File: config.mk
export PLATFORM = ihp-sg13g2
export DESIGN_NAME = reg_writeback_queue
export DESIGN_NICKNAME = d
export VERILOG_FILES = /design/src/rtl/reg_writeback_queue_pkg.sv /design/src/rtl/reg_writeback_queue_wb_fifo.sv /design/src/rtl/reg_writeback_queue.sv
export SDC_FILE = /design/constraint.sdc
export NUM_CORES = 1
export LEC_CHECK = 0
export BUFFER_PORTS_ARGS = -buffer_cell sg13g2_buf_2
export CAP_MARGIN = 25
export CORE_ASPECT_RATIO = 1.5
export CORE_UTILIZATION = 35
export DETAILED_ROUTE_END_ITERATION = 6
export MAX_ROUTING_LAYER = Metal4
export PLACE_DENSITY = 0.65
export SYNTH_ARGS = -nofsm -noshare
export SYNTH_HDL_FRONTEND = slang
export SYNTH_HIERARCHICAL = 1
export SYNTH_SLANG_ARGS = --single-unit
File: constraint.sdc
create_clock -name clk -period 8.15 [get_ports clk]
set_input_delay 0.815 -clock clk [delete_from_list [all_inputs] [get_ports clk]]
set_output_delay 0.815 -clock clk [all_outputs]
set_load 0.02 [all_outputs]
File: src/rtl/reg_writeback_queue_pkg.sv
// ---------------------------------------------------------------------------
// reg_writeback_queue_pkg
//   Shared definitions for the register-bank writeback producer.
//   Contents: default result/address widths, the hardwired-zero register
//   address, and the {addr,data} writeback entry carried through the
//   memory-result FIFO.
// ---------------------------------------------------------------------------
package reg_writeback_queue_pkg;

  localparam int DATA_W = 32;
  localparam int ADDR_W = 5;

  // Register 0 reads as zero, so writes to it are swallowed.
  localparam logic [ADDR_W-1:0] REG_ZERO = 5'd0;

  typedef struct packed {
    logic [ADDR_W-1:0] addr;
    logic [DATA_W-1:0] data;
  } wbEntry_t;

endpackage

File: src/rtl/reg_writeback_queue_wb_fifo.sv
// ---------------------------------------------------------------------------
// wb_fifo
//   Small circular FIFO of writeback entries for long-latency memory results.
//   Ports:
//     clk, reset     rising-edge clock, asynchronous active-high reset
//     push/pushEntry write an entry (ignored when full, even if popping)
//     pop            remove the head entry (ignored when empty)
//     headEntry      current head entry (valid when !empty)
//     count          occupied entries, 0..DEPTH
//     full, empty    occupancy flags derived from the current count
//   DEPTH must be a power of two so the pointers wrap naturally.
// ---------------------------------------------------------------------------
module wb_fifo
  import reg_writeback_queue_pkg::*;
#(
  parameter int DEPTH = 4
) (
  input  logic                   clk,
  input  logic                   reset,
  input  logic                   push,
  input  wbEntry_t               pushEntry,
  input  logic                   pop,
  output wbEntry_t               headEntry,
  output logic [$clog2(DEPTH):0] count,
  output logic                   full,
  output logic                   empty
);

  localparam int PTR_W = $clog2(DEPTH);

  wbEntry_t         mem_r [DEPTH];
  logic [PTR_W-1:0] rdPtr_r;
  logic [PTR_W-1:0] wrPtr_r;
  logic [PTR_W:0]   count_r;
  logic             doPush_s;
  logic             doPop_s;

  assign full      = (count_r == (PTR_W+1)'(DEPTH));
  assign empty     = (count_r == {(PTR_W+1){1'b0}});
  assign doPush_s  = push && !full;
  assign doPop_s   = pop && !empty;
  assign headEntry = mem_r[rdPtr_r];
  assign count     = count_r;

  // Storage, pointers and occupancy; contents are cleared on reset.
  always_ff @(posedge clk or posedge reset) begin
    if (reset) begin
      for (int i = 0; i < DEPTH; i++) begin
        mem_r[i] <= '{addr: {ADDR_W{1'b0}}, data: {DATA_W{1'b0}}};
      end
      rdPtr_r <= {PTR_W{1'b0}};
      wrPtr_r <= {PTR_W{1'b0}};
      count_r <= {(PTR_W+1){1'b0}};
    end else begin
      if (doPush_s) begin
        mem_r[wrPtr_r] <= pushEntry;
        wrPtr_r        <= wrPtr_r + PTR_W'(1);
      end
      if (doPop_s) begin
        rdPtr_r <= rdPtr_r + PTR_W'(1);
      end
      case ({doPush_s, doPop_s})
        2'b10:   count_r <= count_r + (PTR_W+1)'(1);
        2'b01:   count_r <= count_r - (PTR_W+1)'(1);
        default: count_r <= count_r;
      endcase
    end
  end

endmodule

File: src/rtl/reg_writeback_queue.sv
// ---------------------------------------------------------------------------
// reg_writeback_queue
//   Write-side producer for the 32x32 register bank. Merges the single-cycle
//   ALU result path and the buffered memory-result path into one registered
//   bank write per cycle. The ALU wins arbitration unless the FIFO head has
//   already lost MAX_WAIT consecutive cycles, in which case the head wins.
//   Ports:
//     clk, reset                   clock, asynchronous active-high reset
//     aluValid/aluAddr/aluData     ALU result offer; aluReady = accepted
//     memValid/memAddr/memData     memory result offer; memReady = FIFO room
//     wrData/wAddr/regWriteFlag    registered bank write port
//     fifoCount                    occupied memory-FIFO entries
//   Optional build macro WB_FWD_EN adds fwdAddr/fwdHit/fwdData so decode can
//   bypass the write the bank is performing this cycle.
//   DATA_W/ADDR_W must match the widths of the shared writeback entry.
// ---------------------------------------------------------------------------
module reg_writeback_queue #(
  parameter int DATA_W   = reg_writeback_queue_pkg::DATA_W,
  parameter int ADDR_W   = reg_writeback_queue_pkg::ADDR_W,
  parameter int DEPTH    = 4,
  parameter int MAX_WAIT = 3
) (
  input  logic                   clk,
  input  logic                   reset,
  input  logic                   aluValid,
  output logic                   aluReady,
  input  logic [ADDR_W-1:0]      aluAddr,
  input  logic [DATA_W-1:0]      aluData,
  input  logic                   memValid,
  output logic                   memReady,
  input  logic [ADDR_W-1:0]      memAddr,
  input  logic [DATA_W-1:0]      memData,
  output logic [DATA_W-1:0]      wrData,
  output logic [ADDR_W-1:0]      wAddr,
  output logic                   regWriteFlag,
  output logic [$clog2(DEPTH):0] fifoCount
`ifdef WB_FWD_EN
  ,
  input  logic [ADDR_W-1:0]      fwdAddr,
  output logic                   fwdHit,
  output logic [DATA_W-1:0]      fwdData
`endif
);

  import reg_writeback_queue_pkg::*;

  localparam int WAIT_W = $clog2(MAX_WAIT + 1);

  wbEntry_t          pushEntry_s;
  wbEntry_t          headEntry_s;
  logic              fifoFull_s;
  logic              fifoEmpty_s;
  logic              memPush_s;
  logic              fifoPop_s;
  logic              starve_s;
  logic              aluWin_s;
  logic [WAIT_W-1:0] waitCnt_r;

  // Arbitration: a head that has waited MAX_WAIT cycles blocks the ALU.
  assign starve_s  = !fifoEmpty_s && (waitCnt_r == WAIT_W'(MAX_WAIT));
  assign aluReady  = !starve_s;
  assign aluWin_s  = aluValid && !starve_s;
  // The head only pops when the ALU did not win, even for an r0 ALU result.
  assign fifoPop_s = !aluWin_s && !fifoEmpty_s;

  // Room is judged on the current count only; r0 results are dropped here.
  assign memReady    = !fifoFull_s;
  assign memPush_s   = memValid && !fifoFull_s && (memAddr != REG_ZERO);
  assign pushEntry_s = '{addr: memAddr, data: memData};

  wb_fifo #(
    .DEPTH (DEPTH)
  ) uFifo (
    .clk       (clk),
    .reset     (reset),
    .push      (memPush_s),
    .pushEntry (pushEntry_s),
    .pop       (fifoPop_s),
    .headEntry (headEntry_s),
    .count     (fifoCount),
    .full      (fifoFull_s),
    .empty     (fifoEmpty_s)
  );

  // Count of consecutive ALU wins over a waiting FIFO head, saturating.
  always_ff @(posedge clk or posedge reset) begin
    if (reset) begin
      waitCnt_r <= {WAIT_W{1'b0}};
    end else if (fifoEmpty_s || fifoPop_s) begin
      waitCnt_r <= {WAIT_W{1'b0}};
    end else if (aluWin_s && (waitCnt_r != WAIT_W'(MAX_WAIT))) begin
      waitCnt_r <= waitCnt_r + WAIT_W'(1);
    end else begin
      waitCnt_r <= waitCnt_r;
    end
  end

  // Bank write register: one-cycle write strobe, address/data hold when idle.
  always_ff @(posedge clk or posedge reset) begin
    if (reset) begin
      regWriteFlag <= 1'b0;
      wAddr        <= {ADDR_W{1'b0}};
      wrData       <= {DATA_W{1'b0}};
    end else if (aluWin_s && (aluAddr != REG_ZERO)) begin
      regWriteFlag <= 1'b1;
      wAddr        <= aluAddr;
      wrData       <= aluData;
    end else if (fifoPop_s) begin
      regWriteFlag <= 1'b1;
      wAddr        <= headEntry_s.addr;
      wrData       <= headEntry_s.data;
    end else begin
      regWriteFlag <= 1'b0;
      wAddr        <= wAddr;
      wrData       <= wrData;
    end
  end

`ifdef WB_FWD_EN
  // Same-cycle bypass of the write the bank is absorbing; r0 never hits.
  assign fwdHit  = regWriteFlag && (wAddr == fwdAddr) && (fwdAddr != REG_ZERO);
  assign fwdData = fwdHit ? wrData : {DATA_W{1'b0}};
`endif

endmodule

File: ihp-sg13g2_excerpts/config.mk
# From ihp-sg13g2/config.mk (excerpt)
# The design's config.mk overrides what is set with ?=.
export DONT_USE_CELLS += \
sg13g2_lgcp_1 \
sg13g2_sighold \
sg13g2_slgcp_1 \
sg13g2_dfrbp_2
export IO_PLACER_V ?= Metal2
export IO_PLACER_H ?= Metal3
export CORE_MARGIN ?= 17.5
export PLACE_DENSITY ?= 0.65
export MIN_ROUTING_LAYER    ?= Metal2
export MAX_ROUTING_LAYER    ?= Metal5
File: ihp-sg13g2_excerpts/tech.lef
# From ihp-sg13g2/lef/sg13g2_tech.lef (excerpt)
LAYER Metal2
  TYPE ROUTING ;
  DIRECTION VERTICAL ;
  PITCH 0.48 ;
  WIDTH 0.20 ;
END Metal2
LAYER Metal3
  TYPE ROUTING ;
  DIRECTION HORIZONTAL ;
  PITCH 0.42 ;
  WIDTH 0.20 ;
END Metal3
LAYER Metal4
  TYPE ROUTING ;
  DIRECTION VERTICAL ;
  PITCH 0.48 ;
  WIDTH 0.20 ;
END Metal4
LAYER Metal5
  TYPE ROUTING ;
  DIRECTION HORIZONTAL ;
  PITCH 0.42 ;
  WIDTH 0.20 ;
END Metal5
# From ihp-sg13g2/lef/sg13g2_stdcell.lef (excerpt)
SITE CoreSite
  CLASS CORE ;
  SIZE 0.48 BY 3.78 ;
END CoreSite
File: ihp-sg13g2_excerpts/setRC.tcl
# From ihp-sg13g2/setRC.tcl (excerpt)
# Resistance in kohm and capacitance in pF, per um of wire. Final timing uses extracted values instead.
set_layer_rc -layer Metal2 -resistance 2.53519E-03 -capacitance 1.69121E-04
set_layer_rc -layer Metal3 -resistance 1.54329E-03 -capacitance 1.82832E-04
set_layer_rc -layer Metal4 -resistance 6.31424E-04 -capacitance 1.66454E-04
set_layer_rc -layer Metal5 -resistance 6.84051E-04 -capacitance 8.57431E-05
set_wire_rc -signal -resistance 2.07259E-03 -capacitance 1.73072E-04
set_wire_rc -clock -resistance 2.48603E-03 -capacitance 1.44812E-04
File: ihp-sg13g2_excerpts/cells.lib
/* Excerpt of the cell library that the flow read, with its values unchanged. Cells: for some kinds
   of gate, the type with the most instances after synthesis of the first run. Some cells of the
   worst setup path after layout of the first run are included. Delay tables are given for some arcs
   of that path, cut to the rows and columns near its slews and loads. Of an arc's conditions, only
   those that set its delay on the path are kept. Further tables are examples, with their first few
   index points only. Other cells, attributes and tables are omitted. */
/* ihp-sg13g2/lib/sg13g2_stdcell_typ_1p20V_25C.lib */
library (sg13g2_stdcell_typ_1p20V_25C) {
  delay_model : table_lookup;
  capacitive_load_unit (1,pf);
  leakage_power_unit : "1pW";
  time_unit : "1ns";
  voltage_unit : "1V";
  nom_temperature : 25;
  nom_voltage : 1.2;
  operating_conditions (sg13g2_stdcell_typ_1p20V_25C) {
    process : 1;
    temperature : 25;
    voltage : 1.2;
  }
  power_lut_template (POWER_7x7ds1) {
    variable_1 : input_transition_time;
    variable_2 : total_output_net_capacitance;
  }
  lu_table_template (TIMING_DELAY_7x7ds1) {
    variable_1 : input_net_transition;
    variable_2 : total_output_net_capacitance;
  }
  power_lut_template (passive_POWER_7x1ds1) {
    variable_1 : input_transition_time;
  }
  cell (sg13g2_a21oi_2) {
    area : 14.5152;
    pin (Y) {
      direction : "output";
      function : "!((A1*A2)+B1)";
      timing () {
        related_pin : "B1";
        timing_sense : negative_unate;
        timing_type : combinational;
        when : "(A1 * !A2)";
        cell_fall (TIMING_DELAY_7x7ds1) {
          index_1 ("0.0186, 0.0966");
          index_2 ("0.001, 0.0468");
          values ( \
            "0.0200406, 0.0739098", \
            "0.0394624, 0.119988" \
          );
        }
      }
    }
    pin (A1) {
      direction : "input";
      capacitance : 0.00581304;
    }
    pin (A2) {
      direction : "input";
      capacitance : 0.00608028;
    }
    pin (B1) {
      direction : "input";
      capacitance : 0.00564011;
    }
  }
  cell (sg13g2_and3_1) {
    area : 12.7008;
    pin (X) {
      direction : "output";
      function : "(A*B*C)";
      timing () {
        related_pin : "C";
        timing_sense : positive_unate;
        timing_type : combinational;
        cell_fall (TIMING_DELAY_7x7ds1) {
          index_1 ("0.0186, 0.0966");
          index_2 ("0.001, 0.0234");
          values ( \
            "0.0691248, 0.127808", \
            "0.107598, 0.167" \
          );
        }
      }
    }
    pin (A) {
      direction : "input";
      capacitance : 0.00253572;
    }
    pin (B) {
      direction : "input";
      capacitance : 0.00251441;
    }
    pin (C) {
      direction : "input";
      capacitance : 0.00252248;
    }
  }
  cell (sg13g2_dfrbpq_1) {
    area : 48.9888;
    cell_leakage_power : 510.516;
    pin (Q) {
      direction : "output";
      function : "IQ";
    }
    pin (CLK) {
      direction : "input";
      capacitance : 0.00276968;
      internal_power () {
        rise_power (passive_POWER_7x1ds1) {
          index_1 ("0.0186, 0.0966");
          values ( \
            "0.0110468, 0.0106605" \
          );
        }
      }
    }
    pin (D) {
      direction : "input";
      capacitance : 0.00141962;
    }
    pin (RESET_B) {
      direction : "input";
      capacitance : 0.00508666;
    }
    ff (IQ,IQN) {
      clear : "RESET_B'";
      clocked_on : "CLK";
      next_state : "D";
    }
  }
  cell (sg13g2_mux2_1) {
    area : 18.144;
    cell_leakage_power : 246.339;
    pin (X) {
      direction : "output";
      function : "(!S*A0)+(S*A1)";
      timing () {
        related_pin : "S";
        timing_sense : negative_unate;
        timing_type : combinational;
        when : "(A0 * !A1)";
        cell_fall (TIMING_DELAY_7x7ds1) {
          index_1 ("0.0966, 0.174, 0.3294, 0.6408");
          index_2 ("0.001, 0.0234");
          values ( \
            "0.171992, 0.237997", \
            "0.193266, 0.259153", \
            "0.223782, 0.289763", \
            "0.268417, 0.334422" \
          );
        }
      }
      internal_power () {
        related_pin : "S";
        rise_power (POWER_7x7ds1) {
          index_1 ("0.0186, 0.0966, 0.174");
          index_2 ("0.001, 0.0234");
          values ( \
            "0.00907677, 0.00945737", \
            "0.00898543, 0.00934673", \
            "0.00895423, 0.00924473" \
          );
        }
      }
    }
    pin (A0) {
      direction : "input";
      capacitance : 0.00278055;
    }
    pin (A1) {
      direction : "input";
      capacitance : 0.00288461;
    }
    pin (S) {
      direction : "input";
      capacitance : 0.00505031;
    }
  }
  cell (sg13g2_nand2_1) {
    area : 7.2576;
    cell_leakage_power : 81.2456;
    pin (Y) {
      direction : "output";
      function : "!(A*B)";
    }
    pin (A) {
      direction : "input";
      capacitance : 0.00288593;
    }
    pin (B) {
      direction : "input";
      capacitance : 0.00297812;
    }
  }
  cell (sg13g2_nor2_1) {
    area : 7.2576;
    cell_leakage_power : 82.9235;
    pin (Y) {
      direction : "output";
      function : "!(A+B)";
    }
    pin (A) {
      direction : "input";
      capacitance : 0.00304068;
    }
    pin (B) {
      direction : "input";
      capacitance : 0.00291906;
    }
  }
  cell (sg13g2_nor4_1) {
    area : 10.8864;
    pin (Y) {
      direction : "output";
      function : "!(A+B+C+D)";
      timing () {
        related_pin : "A";
        timing_sense : negative_unate;
        timing_type : combinational;
        cell_rise (TIMING_DELAY_7x7ds1) {
          index_1 ("0.0186, 0.0966");
          index_2 ("0.001, 0.0234");
          values ( \
            "0.11587, 0.382602", \
            "0.141161, 0.408673" \
          );
        }
      }
    }
    pin (A) {
      direction : "input";
      capacitance : 0.00298675;
    }
    pin (B) {
      direction : "input";
      capacitance : 0.003003;
    }
    pin (C) {
      direction : "input";
      capacitance : 0.00297233;
    }
    pin (D) {
      direction : "input";
      capacitance : 0.00283259;
    }
  }
}
# Yosys cells after proc, flatten, opt, wreduce, memory -nomap -nowiden
# Cells that the tools add are included.
# word_totals
out_inout_bits	43
ff_bits	195
elab_cells	66
in_bits	78
# op_classes
bitwise_logic	2
n_lt_le_gt_ge	3
muxes	15
n_reduce_logical	21
n_eq_ne	5
add_sub_neg	5
# op_table
cell	count
bitwise mux 148 bit	1
2-to-1 mux 37 bit	3
binary-select mux 37 bit (select 2 bit)	1
demux 37 bit (select 2 bit)	1
2-to-1 mux 32 bit	2
logical AND 1 bit	10
2-to-1 mux 5 bit	2
nonzero test 5 bit	2
adder 2 x 1 -> 2 bit (second input constant)	3
greater-or-equal comparator 3 bit (second input constant)	2
inverter 2 -> 3 bit	2
case mux 3 bit (2 select lines)	1
nonzero test 2 bit	3
equality test 2 bit (second input constant)	2
zero test 1 bit	4
2-to-1 mux 2 bit	2
adder 3 x 1 -> 3 bit (second input constant)	1
equality test 3 bit (second input constant)	1
zero test 3 bit	1
less-than comparator 3 x 1 -> 1 bit (second input constant)	1
subtractor 3 x 1 -> 3 bit (second input constant)	1
equality test 2 x 1 -> 1 bit (second input constant)	1
2-to-1 mux 1 bit	2
!= test 2 bit (second input constant)	1
logical OR 1 bit	1

# Depth between registers and ports, before layout
# Gate-level depths: netlist of the first run.
# depth
ltp_word	10
mapped_depth	13
mapped_depth_nobuf	9

# By module
# Netlist of the first run, hierarchy kept.
# by_module_without_submodules
module	area_each_um2	cells_each	seq_area_each_um2	n_inst
wb_fifo	12782.4	409	7593.3	1
reg_writeback_queue	4263.8	265	1959.6	1

# Worst setup path after synthesis of the first run
# No wires, ideal clock.
# synth_path
path_type	input -> register
from	input memAddr[1]
to	register uFifo/mem_r[100] in the netlist's numbering
n_path_buf	3
t_arrival_ns	1.692
setup_time_ns	0.122
setup_slack_ns	6.337
required_time_ns	8.028
path_stages	10
cell_sequence	nor4_1 nand2b_1 and3_1 buf_8 nand2_1 a21oi_2 nor2b_2 buf_8 buf_16 mux2_1
# synth_between
elab_chain_cells	3
# synth_rtl
item	line_no	text
start, declared	reg_writeback_queue.sv:31	input logic [ADDR_W-1:0] memAddr,
nonzero test 5 bit	reg_writeback_queue.sv:68	assign memPush_s = memValid && !fifoFull_s && (memAddr != REG_ZERO);
logical AND 1 bit	reg_writeback_queue.sv:68	
net memPush_s	reg_writeback_queue.sv:53	logic memPush_s;
logical AND 1 bit	reg_writeback_queue_wb_fifo.sv:40	assign doPush_s = push && !full;
end signal, assigned by index	reg_writeback_queue_wb_fifo.sv:49	mem_r[i] <= '{addr: {ADDR_W{1'b0}}, data: {DATA_W{1'b0}}};
end signal, assigned by index	reg_writeback_queue_wb_fifo.sv:56	mem_r[wrPtr_r] <= pushEntry;
end, declared	reg_writeback_queue_wb_fifo.sv:31	wbEntry_t mem_r [DEPTH];
# The timed path passes the listed nets, and every way through them passes these cells.
# A chain may end at the register's enable or synchronous reset.

# Final worst setup path of the first run
# layout_path
from	input memAddr[0]
to	register uFifo/mem_r[25] in the netlist's numbering
# Same word-level chain as after synthesis.

# Use of the excerpt's cells after synthesis of the first run
# synth_cell_usage
cell_type	count	total_area_um2
dfrbpq_1	195	9552.8
mux2_1	149	2703.5
nor2_1	60	435.5
nand2_1	42	304.8
a21oi_2	28	406.4
nor4_1	2	21.8
and3_1	1	12.7
other types (27)	197	3608.8
total	674	17046.2

# Worst setup path after layout of the first run, arc by arc
# With extracted wires. A load is pins plus wire; the timer also models wire resistance, so a delay can differ from the table's value at that load.
# layout_path_start
path_type	input -> register
port_arrival_ns	0.8150
# layout_path_arcs
cell_type	arc	edge_in_out	input_wire_delay_ns	input_transition_ns	fanout	output_load_pF	arc_delay_ns
buf_2	A->X	fall->fall	0.0000	0.0001	5	0.0242	0.0833
nor4_1	A->Y	fall->rise	0.0001	0.0482	1	0.0039	0.1604
nand2b_1	B->Y	rise->fall	0.0000	0.1274	1	0.0038	0.0809
and3_1	C->X	fall->fall	0.0000	0.0470	2	0.0080	0.1016
nand2_1	A->Y	fall->rise	0.0001	0.0364	1	0.0068	0.0454
a21oi_2	B1->Y	rise->fall	0.0001	0.0495	3	0.0125	0.0440
nand2_1	B->Y	fall->rise	0.0001	0.0777	5	0.0337	0.1519
buf_1	A->X	rise->rise	0.0002	0.1493	5	0.0343	0.1939
buf_1	A->X	rise->rise	0.0008	0.1457	6	0.0462	0.2261
buf_1	A->X	rise->rise	0.0003	0.1931	4	0.0223	0.1713
buf_1	A->X	rise->rise	0.0003	0.0996	7	0.0474	0.2167
buf_1	A->X	rise->rise	0.0010	0.1978	8	0.0592	0.2748
mux2_1	S->X	rise->fall	0.0016	0.2456	1	0.0040	0.2162
# layout_path_end
t_arrival_ns	2.7862
required_time_ns	8.4071
setup_slack_ns	5.6209

==> summary.txt, run 1 <==
GRT
  – First-pass GRT wire length: 50400 microns
  – Total gr overflow: 0
  – Largest net degree at the start of global routing: 17
  – Tot GR Track Use: 9.37%
  – Number of antenna violations at the first check in global routing: 0
  – Vias in the first global route: 6578

Final layout
  – Commonest non-fill, non-tap cell in the layout: dfrbpq_1
  – Most frequent cells in the layout: dfrbpq_1 (195), mux2_1 (149), buf_2 (120), buf_1 (93), nor2_1 (60)
  – Final instance area: 19300 sq um
  – Count of antenna diodes in the layout: 0
  – Share of post-route cells with drive strength above 1: 23.0%
  – Area Growth Syn to Fin: 13.2%
  – # fillers: 2864
  – Storage cell area: 9550 sq um
  – Area of the multi-input gates: 6340 sq um
  – Total number of nets in the final design: 964

Clock network
  – Clock sinks: 195
  – Insertion delay of the later-clocked pin in the worst-skew pair: 0.38 ns
  – Clock-pin slew of the registers on the worst-case setup and hold paths: 0.03 ns
  – Number of setup buffers added after CTS: 0
  – TritonCTS clock tree: built
  – PostCTS Resize Cnt: 0
  – Clock root buffer: buf_8
  – H-tree depth: 5
  – CTS Buf Count: 49
  – Clock buffer depth: 3
  – Total of hold buffers inserted after clock tree synthesis: 0

Routing
  – Routed wire length: 33300 microns
  – Antenna Nets Post-Route: 0
  – Detailed-route wire length per cell: 37.5 microns
  – Number of detailed-route iterations in the first pass: 4
  – Routed vias/inst: 6.70
  – Count of routing violations after the opening detailed-route iteration: 328
  – Post-detailed-route DRC marker count: 0
  – Routed via count: 5942

Pwr
  – Register share of total power: 52.2%
  – Switching power share of the total: 23.2%
  – Power dissipated by switching net loads: 962 uW
  – Internal power: 3180 uW
  – Worst vdd ir: 3.18 mV
  – Relative contribution of the clock network to total power: 21.3%
  – Combinational group share of total power: 26.5%
  – Pwr per Cell Area: 214 nW/um^2
  – Static Leakage: 1.94 uW

Worst hold path
  – Hold_sp: waitCnt_r[0]$_DFF_PP0_
  – Worst Hold Depth: 1
  – HP Class: reg2reg
  – Hold EP: waitCnt_r[0]$_DFF_PP0_

Floorplanning
  – Core Region: 48200 sq um
  – Die X: 215 microns
  – IO Pins: 121
  – DIE HEIGHT: 305 microns
  – Row count: 71
  – Initial core utilization: 35.4%
  – Area of the die: 65700 sq um
  – Well tap count: 0

Setup path
  – Kind of critical path: in2reg
  – Kind of end point of the critical path: register
  – Crit path required time: 8.41 ns
  – R2R setup slack: 5.87 ns
  – Data arrival time of the critical path: 2.79 ns
  – Crit path max fanout: 8
  – Launch point of the worst reg-to-reg path: uFifo/count[0]$_DFFE_PP0P_
  – Reg2reg end: uFifo/mem_r[25]$_DFFE_PP0P_
  – Sort of element at the start of the critical path: input port
  – Cell depth of the worst flop-to-flop path: 14

Yosys
  – Proportion of synthesized chip area in sequential cells: 56.0%
  – Mapped Nets: 752
  – Count of yosys warnings during synthesis: 4
  – Main area contributors after synthesis: dfrbpq_1 (56%), mux2_1 (16%), mux4_1 (8.3%), a221oi_1 (3.1%), nor2_1 (2.6%)
  – Synthesized instance count: 674
  – Fraction of post-synthesis cell area in the top cell type by area: 56.0%
  – Unique masters post-synth: 34
  – Post-Syn Area per Cell: 25.3 sq um
  – Leading area contributor after synthesis: dfrbpq_1
  – Flop and latch count out of synthesis: 195
  – Combined area of all synthesized cells: 17000 sq um

Timing
  – RSZ-0062 raised after global routing: no
  – Final worst path period need: 2.53 ns
  – Count of final hold-check violations: 0
  – Summed negative setup slack over all endpoints: 0 ns
  – Max-fanout violation count: 1
  – Number of setup violations in the final report: 0
  – Max-slew violation count: 0
  – Tcrit/Tclk final: 31.0%
  – Slew of the pin with the lowest slew margin: 0.489 ns
  – Normalized max-slew margin: 80.5%
  – Highest clock rate: 395 MHz
  – Worst clock skew: 0.00669 ns

Place
  – Number of buffers inserted by port buffering: 120
  – Hpwl dp: 25800 microns
  – Area after detailed placement: 17800 sq um
  – Final weighted congestion in routability-driven placement: 0.597

Status
  – Result of the run: complete, but fails checks
  – Violated checks: fanout limit

Run
  – Reported max-cap violation count: 0
## registers in the layout, summed over array words and instances (netlist names)
name and count:
uFifo/wrPtr_r 2, uFifo/count 3, uFifo/rdPtr_r 2, waitCnt_r 2, wAddr 5, regWriteFlag 1
wrData 32, uFifo/mem_r 148
## worst max path at each step
stage / start / end / slack [ns] / cells after the start
after floorplan: reset / uFifo/count[0]$_DFFE_PP0P_ / 4.49 / 1
after global placement: memAddr[0] / uFifo/mem_r[0]$_DFFE_PP0P_ / 5.22 / 13
after detailed placement: memAddr[0] / uFifo/mem_r[26]$_DFFE_PP0P_ / 5.22 / 13
after CTS: memAddr[0] / uFifo/mem_r[25]$_DFFE_PP0P_ / 5.62 / 13
after global routing: memAddr[0] / uFifo/mem_r[25]$_DFFE_PP0P_ / 5.47 / 13
final: memAddr[0] / uFifo/mem_r[25]$_DFFE_PP0P_ / 5.62 / 13
## cells in the mapped netlist, drive strengths merged
cell,instances
nor3,4
nand2,43
or2,1
xnor2,4
nor2,61
inv,22
a21oi,39
a21o,1
and4,1
nand2b,7
a22oi,2
nor2b,6
nand3,2
buf,52
mux4,37
dfrbpq,195
and3,1
xor2,1
a221oi,36
mux2,149
nand3b,1
o21ai,6
nor4,3
## critical path: stages
cell	delay, ns
buf_2	0.08
nor4_1	0.16
nand2b_1	0.08
and3_1	0.10
nand2_1	0.05
a21oi_2	0.04
nand2_1	0.15
buf_1	0.19
buf_1	0.23
buf_1	0.17
buf_1	0.22
buf_1	0.27
mux2_1	0.22
## power by group through the flow
| stage | Combinational, uW | Clock (uW) | Sequential, uW |
|---|---|---|---|
| after floorplan | 865 | 0 | 2160 |
| after global placement | 1100 | 0 | 2170 |
| after detailed placement | 1110 | 0 | 2180 |
| after CTS | 1110 | 889 | 2170 |
| after global routing | 1190 | 932 | 2200 |
| final | 1100 | 881 | 2160 |
## layout make-up
type                       count  share of cell area, %
inverter                      22                  0.630
timing repair buffer         213                   9.14
clock buffer                  49                   7.79
clock inverter                 3                 0.0846
sequential                   195                   49.5
multi-input combinational    405                   32.9
## per-stage QoR
| stage | hold slack (ns) | std cells | power, uW | setup slack, ns | utilization, % |
|---|---|---|---|---|---|
| 3_5_place_dp | 0.279 | 835 | 3280 | 5.22 | 36.9 |
| 5_1_grt | 0.308 | 887 | 4330 | 5.47 | 40.1 |
| 6_report | 0.289 | 887 | 4140 | 5.62 | 40.1 |
| 4_1_cts | 0.288 | 887 | 4170 | 5.62 | 40.1 |
| 2_1_floorplan | 0.255 | 674 | 3030 | 4.49 | - |
| 3_3_place_gp | 0.266 | 835 | 3260 | 5.22 | 36.9 |
## layer usage
metal | GRT usage (%) | vias to the layer above | wire (microns)
Metal2 | 17.2 | 2796 | 18500
Metal3 | 10.5 | 79 | 14300
Metal1 | - | 3067 | -
Metal4 | 0.156 | 0 | 458
Metal5 | - | - | 0
## cells by family (layout without fill, tap and decap cells)
family	count (synthesis)	count (layout)	share of synthesized area, %
DFF	195	195	56.0
muxes	186	186	24.1
and+or+nand+nor	130	130	6.11
AOI/OAI and AO/OA	84	84	6.56
buffers and inverters	74	287	6.74
xor gates and xnor gates	5	5	0.426
Note: power is estimated with default switching activity, not from simulation.
==> run 2: changes to the inputs <==
==> constraint.sdc (replaced) <==
create_clock -name clk -period 2.6 [get_ports clk]
set_input_delay 0.26 -clock clk [delete_from_list [all_inputs] [get_ports clk]]
set_output_delay 0.26 -clock clk [all_outputs]
set_load 0.02 [all_outputs]
==> summary.txt, run 2 (synthesized netlist as in run 1, its figures left out) <==
Floorplanning
  – IO Pins: 121
  – Row count: 71
  – Area of the die: 65700 sq um
  – Initial core utilization: 35.4%
  – DIE HEIGHT: 305 microns
  – Die X: 215 microns
  – Well tap count: 0
  – Core Region: 48200 sq um

Setup path
  – Crit path required time: 2.85 ns
  – Sort of element at the start of the critical path: register
  – Crit path max fanout: 8
  – Kind of critical path: reg2reg
  – R2R setup slack: 0.73 ns
  – Kind of end point of the critical path: register
  – Data arrival time of the critical path: 2.12 ns
  – Cell depth of the worst flop-to-flop path: 11

Final layout
  – Most frequent cells in the layout: dfrbpq_1 (195), mux2_1 (149), buf_2 (128), buf_1 (98), nor2_1 (60)
  – Largest register FFs: 148
  – Register name with the most flops: uFifo/mem_r
  – Area Growth Syn to Fin: 14.2%
  – Commonest non-fill, non-tap cell in the layout: dfrbpq_1
  – Fraction of the core area covered by cells at the end of the flow: 40.4%
  – Non-filler cells in the finished layout: 904
  – Share of post-route cells with drive strength above 1: 24.0%
  – Count of antenna diodes in the layout: 0
  – Total number of nets in the final design: 981
  – Biggest regs: uFifo/mem_r (148), wrData (32), wAddr (5)

Status
  – Result of the run: complete, but fails checks
  – Violated checks: fanout limit

Timing
  – Max-slew violation count: 0
  – Number of setup violations in the final report: 0
  – Max-fanout violation count: 1
  – Tightest hold margin: 0.0590 ns
  – Highest clock rate: 535 MHz
  – RSZ-0062 raised after global routing: no
  – Normalized max-slew margin: 76.7%
  – Tcrit/Tclk final: 71.9%
  – Worst clock skew: 0.00506 ns
  – Slew of the pin with the lowest slew margin: 0.584 ns
  – Summed negative setup slack over all endpoints: 0 ns
  – Count of final hold-check violations: 0
  – Final worst path period need: 1.87 ns

Clock network
  – PostCTS Resize Cnt: 0
  – Insertion delay of the later-clocked pin in the worst-skew pair: 0.37 ns
  – Total of hold buffers inserted after clock tree synthesis: 0
  – TritonCTS clock tree: built
  – Clock-pin slew of the registers on the worst-case setup and hold paths: 0.03 ns
  – Number of setup buffers added after CTS: 0
  – Clock sinks: 195
  – Clock root buffer: buf_8
  – CTS Buf Count: 49
  – H-tree depth: 5
  – Clock buffer depth: 3

Run
  – Reported max-cap violation count: 0

Place
  – Final weighted congestion in routability-driven placement: 0.598
  – Hpwl dp: 26200 microns
  – Cell Count Post-Placement: 852
  – Number of buffers inserted by port buffering: 120

GRT
  – Metal4 usage in global routing: 0.352%
  – Tot GR Track Use: 9.39%
  – Largest net degree at the start of global routing: 17
  – Total gr overflow: 0
  – First-pass GRT wire length: 50200 microns
  – Busiest layer in global routing: Metal2
  – Vias in the first global route: 6555
  – Metal2 demand-to-capacity share in global routing: 17.6%
  – GR Metal3 Demand/Resource: 10.1%
  – Number of antenna violations at the first check in global routing: 0

Routing
  – Number of detailed-route iterations in the first pass: 5
  – Antenna Nets Post-Route: 0
  – Count of routing violations after the opening detailed-route iteration: 266
  – Routed wire length: 33500 microns
  – Post-detailed-route DRC marker count: 0
  – Routed via count: 6003
  – Detailed-route wire length per cell: 37.1 microns
  – Routed vias/inst: 6.64

Worst hold path
  – Worst Hold Depth: 3
  – HP Class: in2reg

Pwr
  – Pwr per Cell Area: 667 nW/um^2
  – Static Leakage: 1.93 uW
  – Worst vdd ir: 8.73 mV
## run 2: cell types whose count changed in the layout (fill, tap and decap cells not counted), sizes merged
cell,delta
buf,+17
## run 2: layer usage
metal   part of all wire (%)  vias up  routed length (microns)
Metal3                    42      103                    13900
Metal5                     0        -                        0
Metal4                   3.1        0                     1030
Metal1                     -     3100                        -
Metal2                    55     2800                    18600
## run 2: area by class of cell
type,count,area (sq um)
inverter,22,123
multi-input combinational,405,6340
fill,2865,28700
sequential,195,9550
timing repair buffer,230,1930
clock inverter,3,16.3
clock buffer,49,1500
## run 2: power by group
part	internal [uW]	switching [uW]
clock network	1830	903
registers	6140	614
logic	2020	1480
## run 2: worst paths after layout
| path | from | endpoint |
|---|---|---|
| max | uFifo/count[0]$_DFFE_PP0P_ | uFifo/mem_r[6]$_DFFE_PP0P_ |
| min in group asynchronous | reset | uFifo/mem_r[6]$_DFFE_PP0P_ |
| max reg2reg | uFifo/count[0]$_DFFE_PP0P_ | uFifo/mem_r[6]$_DFFE_PP0P_ |
| max in group asynchronous | reset | wrData[17]$_DFFE_PP0P_ |
| min reg2reg | waitCnt_r[0]$_DFF_PP0_ | waitCnt_r[0]$_DFF_PP0_ |
| min | aluData[4] | wrData[4]$_DFFE_PP0P_ |
## run 2: critical path, cell delays in order (launching register included)
cell	delay, ns
dfrbpq_1	0.21
nor2_2	0.07
nand2_2	0.06
inv_2	0.04
inv_1	0.05
and3_1	0.13
buf_1	0.14
nand2_1	0.08
a21oi_2	0.09
nand2_1	0.35
buf_1	0.32
mux2_1	0.20
## run 2: per-stage QoR
stage	setup WS, ns	power, uW	instance area (sq um)
3_5_place_dp	0.710	10300	18000
4_1_cts	0.708	13100	19500
6_report	0.730	13000	19500
3_3_place_gp	0.690	10300	18000
2_1_floorplan	0.786	9460	17000
5_1_grt	0.521	13600	19500
